--- src/rtl/mod_updown_counter.sv ---
// Modulo up/down counter with load, wrap/saturate boundary handling,
// per-direction terminal-count pulses and a sticky overflow flag.
// The counter value always stays within 0..MAX_COUNT.
module mod_updown_counter #(
    parameter int WIDTH     = 4,
    parameter int MAX_COUNT = 2**WIDTH - 1
) (
    input  logic             clk,
    input  logic             reset,
    input  logic             en,
    input  logic [1:0]       up_dwn,
    input  logic             sat,
    input  logic [WIDTH-1:0] load_val,
    input  logic             ovf_clr,
    output logic [WIDTH-1:0] count,
    output logic             up_tc,
    output logic             dn_tc,
    output logic             ovf
);

    localparam logic [WIDTH-1:0] MAX_VAL = WIDTH'(MAX_COUNT);

    localparam logic [1:0] OP_HOLD = 2'b00;
    localparam logic [1:0] OP_UP   = 2'b01;
    localparam logic [1:0] OP_DOWN = 2'b10;
    localparam logic [1:0] OP_LOAD = 2'b11;

    logic [WIDTH-1:0] count_reg, count_next;
    logic             up_tc_reg, up_tc_next;
    logic             dn_tc_reg, dn_tc_next;
    logic             ovf_reg,   ovf_next;

    // Next-state: operation decode, boundary detection and sticky flag update.
    always_comb begin
        count_next = count_reg;
        up_tc_next = 1'b0;
        dn_tc_next = 1'b0;
        ovf_next   = ovf_reg;

        if (en) begin
            case (up_dwn)
                OP_UP: begin
                    if (count_reg == MAX_VAL) begin
                        // Up-boundary: wrap to zero or pin at the top.
                        up_tc_next = 1'b1;
                        count_next = sat ? MAX_VAL : '0;
                    end else begin
                        count_next = count_reg + 1'b1;
                    end
                end
                OP_DOWN: begin
                    if (count_reg == '0) begin
                        // Down-boundary: wrap to the top or pin at zero.
                        dn_tc_next = 1'b1;
                        count_next = sat ? '0 : MAX_VAL;
                    end else begin
                        count_next = count_reg - 1'b1;
                    end
                end
                OP_LOAD: begin
                    // Out-of-range load values clamp so count never leaves 0..MAX.
                    count_next = (load_val > MAX_VAL) ? MAX_VAL : load_val;
                end
                OP_HOLD: begin
                    count_next = count_reg;
                end
                default: begin
                    count_next = count_reg;
                end
            endcase
        end

        // Clear works regardless of en; a same-cycle boundary event overrides it.
        if (ovf_clr) begin
            ovf_next = 1'b0;
        end
        if (up_tc_next || dn_tc_next) begin
            ovf_next = 1'b1;
        end
    end

    // State register with synchronous reset taking priority over everything.
    always_ff @(posedge clk) begin
        if (reset) begin
            count_reg <= '0;
            up_tc_reg <= 1'b0;
            dn_tc_reg <= 1'b0;
            ovf_reg   <= 1'b0;
        end else begin
            count_reg <= count_next;
            up_tc_reg <= up_tc_next;
            dn_tc_reg <= dn_tc_next;
            ovf_reg   <= ovf_next;
        end
    end

    assign count = count_reg;
    assign up_tc = up_tc_reg;
    assign dn_tc = dn_tc_reg;
    assign ovf   = ovf_reg;

endmodule

--- config.mk ---
export PLATFORM = asap7
export DESIGN_NAME = mod_updown_counter
export DESIGN_NICKNAME = d
export VERILOG_FILES = /design/src/rtl/mod_updown_counter.sv
export SDC_FILE = /design/constraint.sdc
export NUM_CORES = 1
export LEC_CHECK = 0
export BUFFER_PORTS_ARGS = -buffer_cell BUFx3_ASAP7_75t_R
export CAP_MARGIN = 0
export CORE_AREA = 1 1 5.1 5.3
export CORNER = TC
export DETAILED_ROUTE_END_ITERATION = 10
export DIE_AREA = 0 0 6.1 6.3
export PLACE_DENSITY = 0.76
export SLEW_MARGIN = 20
export SYNTH_ARGS = -nofsm -noshare
export SYNTH_HDL_FRONTEND = slang
export SYNTH_SLANG_ARGS = --single-unit
export TNS_END_PERCENT = 1
--- constraint.sdc ---
# times in ps, capacitances in fF
create_clock -name clk -period 260 [get_ports clk]
set_clock_uncertainty 5 [all_clocks]
set_input_delay 26 -clock clk [delete_from_list [all_inputs] [get_ports clk]]
set_output_delay 26 -clock clk [all_outputs]
set_load 2 [all_outputs]
== After elaboration in Yosys (flattened, before gate mapping) ==
Index checks and enable logic that the tools add are counted.
Storage, ports and cells
  bits in registers: 7
  latch bits: 0
  RAM bits: 0
  ROM bits: 0
  logic and storage cells: 29
  memories kept: 0
Cells by class
  add/subtract/negate cells: 2
  multipliers: 0
  div/mod/pow operators: 0
  order comparisons: 0
  equal/unequal tests: 4
  shift operators: 0
  muxes and demuxes: 13
  bitwise operators: 1
  reductions and logical operators: 5
Operator list (number)
  4-bit two-way mux: 4
  4-bit one-hot mux with 3 select lines: 1
  1-bit two-way mux: 8
  4-bit by 1-bit adder with 4-bit output (second input constant): 1
  2-bit == test (second input constant): 2
  4-bit == test (second input constant): 1
  4-bit zero test: 1
  4-bit by 1-bit subtractor with 4-bit output (second input constant): 1
  2-bit by 1-bit == test with 1-bit output (second input constant): 1
  2-bit zero test: 1
  2-bit AND reduction: 1
  2-bit nonzero test: 1
  1-bit logical OR: 1
  1-bit inverter: 1

== Depth between registers and ports, before layout ==
Gate-level depths: netlist of the first run.
  word-level depth: 6
  mapped depth: 5
  gate-level depth less buffers: 4

== Least setup slack after synthesis of the first run ==
OpenSTA, ideal clock, no wires.
  kind: reg-to-reg
  start point: reg count_reg[0], in the netlist count[0]
  end point: reg count_reg[2], in the netlist count[2]
  arrival: 193.3 ps
  setup slack: 42.0 ps
  stages on the path, launching flop included: 6
  path buffers: 1
  clock period less this slack: 218.0 ps
  cells stage by stage: DFFHQNx1 BUFx6f NOR3x1 AND5x1 OR2x2 OA31x2
On the way
  word-level cells in the longest chain between the ends: 3
  elaborated cells between the ends (all ways): 7
  those cells by class: add/sub (2); eq/ne (1); mux (3); reduce/logical (1)
Ends and longest elaborated chain
  start: declaration: RTL line 28  | logic [WIDTH-1:0] count_reg, count_next;
  start signal: assignment: RTL line 90  | count_reg <= count_next;
  4-bit by 1-bit adder with 4-bit output (tied with other cells): RTL line 48  | count_next = count_reg + 1'b1;
  4-bit two-way mux (on tied branches): RTL line 43, 52
  4-bit one-hot mux with 3 select lines *: RTL line 41  | case (up_dwn)
Mark *: on every way between the ends. The rest lies on a longest branch, timed or not.
A chain may end at the register's enable or synchronous reset.

== Final worst setup path of the first run ==
  start point: reg count_reg[0], in the netlist count[0]
  end point: reg count_reg[1], in the netlist count[1]
Same word-level chain as after synthesis.

==> metrics, run 1 <==
outcome finished clean; CP startpoint count[0]; HPWL after detailed placement 130 µm; average size of a mapped cell 0.122 µm²; Yosys Warn Count 1; CTS max path bufs 2; CTS tree done; Hold Fails Final Rpt 0; Max Cap Viol 0; via/cell ratio 5.59; crit-path max FO 7; num ports 18; die area 38.4 µm²; Critical R2R Launch count[0]; drt drc 0; Post-CTS Setup Bufs 0; # clock sinks 7; Slew HR 79.5%; Hold Crit Class input pin to register; Synth Instances 66; most common cell after layout, fill and taps aside BUFx3; Power Density 9210 mW/mm²; M3 routed WL 71 µm; Reg clk slew, reported paths 15 ps; height of the chip 6.30 µm; max frequency 4.34 GHz; Rows 15; setup TNS 0 ps; Setup CP Type register to register; sequential-to-total area share from yosys stat 25.4%; fin. max-slew vios 0; routed via count 643; worst r2r dst count[1]; placed cell count 111; vias in the first global route 637; critical path capture point type register; Initial Util 49.1%; H-tree Lvls 1; Worst path depth 5; post-cts resize count 0; RSZ-0062 raised after global routing no; max reg flops 4; M2 wire length 53 µm; Total Power 0.0000959 W; CP startpoint kind register; largest net degree at the start of global routing 12; critical path cell sequence BUFx3 -> XOR2x2 -> AND3x1 -> OR4x1 -> OA221x2; worst skew pair latency 37 ps; Crit path required time 288 ps; Detailed Routing Iterations Pass 1 2; RePlAce Congestion 0.487; Initial DRC Count 5; CP endpoint count[1]; hold buffer count at CTS 0; Crit path arrival time 258 ps; P_leak 8.71 nW; CP Buf/Inv Count 1; share of layout cells above drive strength 1 50.6%; IO Port Bufs 17; area grow syn2layout 29.4%; Finished Layout Cells 115; total CTS buffers 3; M4 WL 18 µm; Slowest-stage cell, CP DFFHQNx1; worst vdd ir 0.00267 V; final setup fails 0; number of diodes 0; Crit path largest cell delay 69 ps; final setup margin 29.4 ps; Worst Setup Slack post-DPL 31.2 ps; post-layout minimum cycle time 231 ps; first-pass GRT wire length 258 µm; post-synthesis register bit count 7; R2R cell count 5; wire per inst 1.35 µm; most frequent cells in the layout BUFx3 (18), INVx1 (11), OA21x2 (8); Cell Area, Synth 8.05 µm²; Mapped Nets 77; period utilisation layout 88.7%; die width 6.10 µm; GRT Resource Usage Total 5.46%; Slew @ Worst Pin 65.5 ps; WHS 5.41 ps; post-synthesis cell type count 26; Congestion Overflow GR 0; WL final 155 µm; R2R Setup Slk 29 ps; delay-heaviest family, CP flip-flops; Routed Antenna Nets 0; Final #Nets 97; core area 16.4 µm²; Clk Tree Root Cell BUFx2
logic make-up (layout without fill, tap and decap cells):
family,count (synthesis),after routing,share of synthesized area (%)
AOI/OAI and AO/OA,19,19,31.7
DFF,7,7,25.4
and+or+nand+nor,23,23,27.5
buffers and inverters,15,34,11.4
xor gates and xnor gates,2,2,3.99
worst reg2reg max path: cells and delay by family (launching register included):
| family | cells | stage delay (ps) |
|---|---|---|
| XOR/XNOR | 1 | 30 |
| AO/OA/AOI/OAI | 1 | 32 |
| buffers and inverters | 1 | 34 |
| flip-flops | 1 | 69 |
| AND/OR/NAND/NOR | 2 | 56 |
cells in the mapped netlist, drive strengths merged:
master | count | area share (%)
AO221 | 1 | 1.8
AND5 | 2 | 2.9
OA221 | 1 | 2.9
BUF | 3 | 4.7
AOI211 | 1 | 2.2
AO21 | 2 | 2.2
OR3 | 2 | 2.2
OA21 | 8 | 10
AND4 | 2 | 2.5
INV | 12 | 6.7
XOR2 | 1 | 2.0
OAI21 | 1 | 1.4
AND3 | 5 | 5.4
OR2 | 1 | 1.1
NAND2 | 1 | 1.1
OA31 | 3 | 8.2
NOR3 | 1 | 2.0
XNOR2 | 1 | 2.0
OA211 | 2 | 2.9
NOR2 | 4 | 4.3
DFFHQN | 7 | 25
AND2 | 3 | 3.3
OR5 | 1 | 1.4
OR4 | 1 | 1.3
per-layer routing:
layer / vias up / GRT usage [%] / part of all wire [%]
M7: - / 0 / 0
M6: 0 / 0 / 0
M3: 49 / 10.4 / 46
M2: 309 / 10.5 / 34
M4: 13 / 1.83 / 12
M5: 0 / 4.13 / 7.1
M1: 272 / - / -
stage by stage:
stage          util, %  cell area (µm²)
2_1_floorplan        -             8.05
3_3_place_gp      61.7             10.1
3_5_place_dp      61.7             10.1
4_1_cts           63.5             10.4
5_1_grt           63.5             10.4
6_report          63.5             10.4
how the worst min path moves through the flow:
stage / startpoint / endpoint / slack, ps / cells after the start
5_1_grt: en / dn_tc / 3 / 2
3_3_place_gp: en / dn_tc / 47 / 2
4_1_cts: en / dn_tc / 5 / 2
6_report: en / dn_tc / 5 / 2
2_1_floorplan: en / dn_tc / 25 / 1
3_5_place_dp: en / dn_tc / 47 / 2
cell type report:
type	instances	area [µm²]
repair buffers	18	1.57
fillers	95	5.99
multi-input cells	44	5.09
well taps	30	0.875
flip-flops and latches	7	2.04
clock buffers	4	0.292
inverters	12	0.539
report_power, final:
part	internal (W)	leakage, nW	total, W	switching (W)
Clock	0.0000155	0.273	0.0000272	0.0000118
Combinational	0.0000171	6.87	0.0000312	0.0000141
Sequential	0.0000345	1.56	0.0000375	0.00000301
Total	0.0000670	8.71	0.0000959	0.0000289
No activity file was read; power rests on OpenSTA's default activity.
==> run 2, diff against run 1 <==
- BUFFER_PORTS_ARGS: -buffer_cell BUFx3_ASAP7_75t_R -> -buffer_cell BUFx4_ASAP7_75t_R
- clock period: 260 -> 280 ps (I/O delays scaled with it)
==> metrics, run 2 (synthesis results as in run 1) <==
Slew @ Worst Pin 90.7 ps (+25.2 ps); Setup CP Type register to register; most common cell after layout, fill and taps aside BUFx4; total CTS buffers 3 (unchanged); Post-CTS Setup Bufs 0 (unchanged); Crit path largest cell delay 89 ps (+20 ps); height of the chip 6.30 µm (unchanged); Sw Share 29.8% (-0.30 points); WL final 154 µm (-0.65%); CTS tree done; Clk Tree Root Cell BUFx2; Area after DPL 10.3 µm² (+1.6%); Internal 0.0000627 W (-6.4%); vias in the first global route 636 (-0.16%); HPWL after detailed placement 126 µm (-2.7%); Congestion Overflow GR 0 (unchanged); Crit path required time 310 ps (+22 ps); placed cell count 110 (-0.90%); drt drc 0 (unchanged); Rows 15 (unchanged); hold wc startpoint en; CP startpoint kind register; IO Port Bufs 17 (unchanged); final setup margin 32.0 ps (+2.65 ps); Slew HR 71.7% (-7.9 points); final setup fails 0 (unchanged); Hold Crit Class input pin to register; outcome finished clean; Clk network pwr share 28.4% (about the same); num ports 18 (unchanged); RSZ-0062 raised after global routing no; fin. max-slew vios 0 (unchanged); core area 16.4 µm² (unchanged); Power Density 8460 mW/mm² (-8.2%); post-cts resize count 0 (unchanged); # clock sinks 7 (unchanged); hold buffer count at CTS 0 (unchanged); GRT Resource Usage Total 5.38% (-0.080 points); Min-Delay Path Depth 2 (unchanged); Slowest-stage cell, CP DFFHQNx1; Routed Antenna Nets 0 (unchanged); worst skew pair latency 37 ps (about the same); routed via count 652 (+1.4%); Comb pwr share 31.7% (-0.8 points); CTS max path bufs 2 (unchanged); Final #Nets 96 (-1.0%); critical path capture point type register; period utilisation layout 88.6% (-0.14 points); setup TNS 0 ps (unchanged); number of diodes 0 (unchanged); Reg clk slew, reported paths 16 ps (about the same); Hold Fails Final Rpt 0 (unchanged); max reg flops 4 (unchanged); P_leak 8.92 nW (+2.4%); R2R cell count 4 (-1); Critical R2R Launch count[0]; first-pass GRT wire length 259 µm (+0.39%); crit-path max FO 11 (+4); post-layout minimum cycle time 248 ps (+17.4 ps); area grow syn2layout 31.3%; Initial DRC Count 11 (+6); sequential share of power 39.8% (+0.7 points); H-tree Lvls 1 (unchanged); max frequency 4.03 GHz (-7.0%); share of layout cells above drive strength 1 50.0% (-0.59 points); most frequent cells in the layout BUFx4 (17), INVx1 (11), OA21x2 (8); Initial Util 49.1% (unchanged); Crit path arrival time 278 ps (+19 ps); Detailed Routing Iterations Pass 1 2 (unchanged); largest net degree at the start of global routing 12 (unchanged); die width 6.10 µm (unchanged); critical path cell sequence NOR3x1 -> AND5x1 -> OR4x1 -> OA221x2; fin util 64.4% (+0.98 points); Max Cap Viol 0 (unchanged); Finished Layout Cells 114 (-0.87%); cell area after layout 10.6 µm² (+1.5%); via/cell ratio 5.72 (+2.3%); RePlAce Congestion 0.477 (-2.0%); R2R Setup Slk 32 ps (+3 ps); sw power 0.0000267 W (-7.7%); Worst Setup Slack post-DPL 35.7 ps (+4.55 ps); CP startpoint count[0]; worst vdd ir 0.00235 V (-12%); die area 38.4 µm² (unchanged); wire per inst 1.35 µm (+0.23%)
run 2: final timing paths:
check	endpoint
setup / recovery	count[1]
hold / removal	dn_tc
setup reg to reg	count[1]
hold reg to reg	ovf
run 2: layout make-up:
type / instances / area (µm²)
fill: 100 / 5.83
timing repair buffer: 17 / 1.74
tap: 30 / 0.875
inverter: 12 / 0.539
clock buffer: 4 / 0.292
multi-input combinational: 44 / 5.09
sequential: 7 / 2.04
run 2: through the flow:
stage	power [W]	hold slack (ps)
after floorplan	0.0000577	27.0
after global placement	0.0000647	57.9
after detailed placement	0.0000648	57.5
after CTS	0.0000898	15.2
after global routing	0.0000924	14.1
final	0.0000894	16.0
run 2: critical path, delay by kind of cell, from the launching register on:
kind	cells	cell delay [ps]
and+or+nand+nor	3	119
DFF	1	89
AOI/OAI and AO/OA	1	32
run 2: metal layers:
layer	vias to the layer above	GRT usage [%]	wire [µm]	part of all wire (%)
M1	270	-	-	-
M2	333	11.0	58	38
M3	38	9.68	73	47
M4	11	2.06	13	8.4
M5	0	3.81	9	5.8
M6	0	0	0	0
M7	-	0	0	0
run 2: power groups by stage:
stage / combinational, W / sequential [W] / clock, W
floorplan: 0.0000234 / 0.0000343 / 0
global placement: 0.0000284 / 0.0000364 / 0
detailed placement: 0.0000284 / 0.0000364 / 0
CTS: 0.0000285 / 0.0000356 / 0.0000258
global route: 0.0000294 / 0.0000358 / 0.0000272
finish: 0.0000284 / 0.0000356 / 0.0000254
==> run 3, diff against run 2 <==
- CORE_AREA: 1 1 5.1 5.3 -> unset
- CORE_MARGIN: unset -> 1
- CORE_UTILIZATION: unset -> 35
- DIE_AREA: 0 0 6.1 6.3 -> unset
- PLACE_DENSITY: 0.76 -> unset
==> metrics, run 3 (synthesis results as in run 1) <==
drt drc 0 (unchanged); Slew @ Worst Pin 91.3 ps (+0.595 ps); Internal 0.0000627 W (about the same); hold buffer count at CTS 0 (unchanged); post-cts resize count 0 (unchanged); Comb pwr share 31.7% (about the same); CTS tree done; IO Port Bufs 17 (unchanged); Rows 17 (+2); max reg flops 4 (unchanged); WHS 15.1 ps (-0.868 ps); end of the worst hold path dn_tc; GRT Resource Usage Total 4.85% (-0.54 points); H-tree Lvls 1 (unchanged); outcome finished clean; worst r2r dst count[1]; sequential share of power 39.3% (-0.5 points); Detailed Routing Iterations Pass 1 3 (+1); routed via count 654 (+0.31%); fin util 49.0% (-15 points); hold wc startpoint en; Slowest-stage cell, CP DFFHQNx1; P_leak 8.92 nW (unchanged); setup TNS 0 ps (unchanged); RePlAce Congestion 0.483 (+1.2%); sw power 0.0000276 W (+3.6%); Setup CP Type register to register; worst skew pair latency 38 ps (about the same); # clock sinks 7 (unchanged); Hold Crit Class input pin to register; Total Power 0.0000904 W (+1.1%); Reg clk slew, reported paths 16 ps (about the same); max frequency 4.03 GHz (about the same); Fill cells 119 (+19%); period utilisation layout 88.7% (about the same); Clk network pwr share 28.9% (+0.5 points); core area 21.8 µm² (+33%); Initial DRC Count 7 (-4); worst vdd ir 0.00364 V (+55%); total CTS buffers 3 (unchanged); WL final 167 µm (+8.4%); Min-Delay Path Depth 2 (unchanged); post-layout minimum cycle time 248 ps (+0.241 ps); Routed Antenna Nets 0 (unchanged); Final #Nets 96 (unchanged); cell area after layout 10.7 µm² (+1.1%); share of layout cells above drive strength 1 50.0% (unchanged); Crit path required time 311 ps (about the same); critical path capture point type register; R2R cell count 4 (unchanged); Power Density 8460 mW/mm² (about the same); Crit path largest cell delay 89 ps (about the same); final setup fails 0 (unchanged); Hold Fails Final Rpt 0 (unchanged); CP startpoint kind register; height of the chip 6.80 µm (+7.9%); R2R Setup Slk 32 ps (about the same); most frequent cells in the layout BUFx4 (17), INVx1 (11), OA21x2 (8); Slew HR 71.5% (-0.19 points); number of diodes 0 (unchanged); Crit path arrival time 279 ps (about the same); vias in the first global route 618 (-2.8%); most common cell after layout, fill and taps aside BUFx4; num ports 18 (unchanged); wire per inst 1.42 µm (+4.8%); die area 46.2 µm² (+20%); Area after DPL 10.4 µm² (+1.1%); largest net degree at the start of global routing 12 (unchanged); first-pass GRT wire length 259 µm (unchanged); RSZ-0062 raised after global routing no; Sw Share 30.6% (+0.76 points); Max Cap Viol 0 (unchanged); HPWL after detailed placement 135 µm (+6.6%); crit-path max FO 11 (unchanged); Critical R2R Launch count[0]; via/cell ratio 5.54 (-3.1%); Initial Util 36.9% (-12 points); CTS max path bufs 2 (unchanged); area grow syn2layout 32.8%; Clk Tree Root Cell BUFx2; die width 6.80 µm (+11%); fin. max-slew vios 0 (unchanged); critical path cell sequence NOR3x1 -> AND5x1 -> OR4x1 -> OA221x2; Post-CTS Setup Bufs 0 (unchanged); Congestion Overflow GR 0 (unchanged)
==> run 3: critical path: cells and delay by family (launching register included) <==
kind / cells / cell delay [ps]
AO/OA/AOI/OAI: 1 / 32
AND/OR/NAND/NOR: 3 / 119
flip-flops: 1 / 89
==> run 3: per-layer routing <==
layer / up-vias / global-route usage [%] / wire (µm)
M1: 270 / - / -
M3: 33 / 9.45 / 76
M6: 0 / 0 / 0
M5: 0 / 3.51 / 10
M4: 10 / 1.81 / 17
M2: 341 / 9.09 / 62
M7: - / 0 / 0
==> run 3: area by class of cell <==
type                       instances  area (µm²)  share of cell area (%)
clock buffer                       4       0.292                    2.73
inverter                          12       0.539                    5.05
multi-input combinational         44        5.09                    47.6
sequential                         7        2.04                    19.1
tap                               34       0.991                    9.28
timing repair buffer              17        1.74                    16.2
==> run 3: metrics by stage <==
step	instances	worst slack, ps
after floorplan	66	62.0
after global placement	114	36.9
after detailed placement	114	37.0
after CTS	118	32.8
after global routing	118	26.8
final	118	31.8
==> run 3: worst max-delay path by stage <==
stage / start / to / slack, ps / cells past startpoint
after floorplan: count[0] / count[2] / 62 / 5
after global placement: count[0] / count[1] / 37 / 4
after detailed placement: count[0] / count[1] / 37 / 4
after CTS: count[0] / count[1] / 33 / 4
after global routing: count[0] / count[1] / 27 / 4
final: count[0] / count[1] / 32 / 4
==> run 3: power by group through the flow <==
| stage | clock network (W) | logic (W) | registers (W) |
|---|---|---|---|
| final | 0.0000261 | 0.0000287 | 0.0000355 |
| after detailed placement | 0 | 0.0000286 | 0.0000363 |
| after global placement | 0 | 0.0000286 | 0.0000363 |
| after floorplan | 0 | 0.0000234 | 0.0000343 |
| after CTS | 0.0000259 | 0.0000287 | 0.0000355 |
| after global routing | 0.0000275 | 0.0000297 | 0.0000357 |
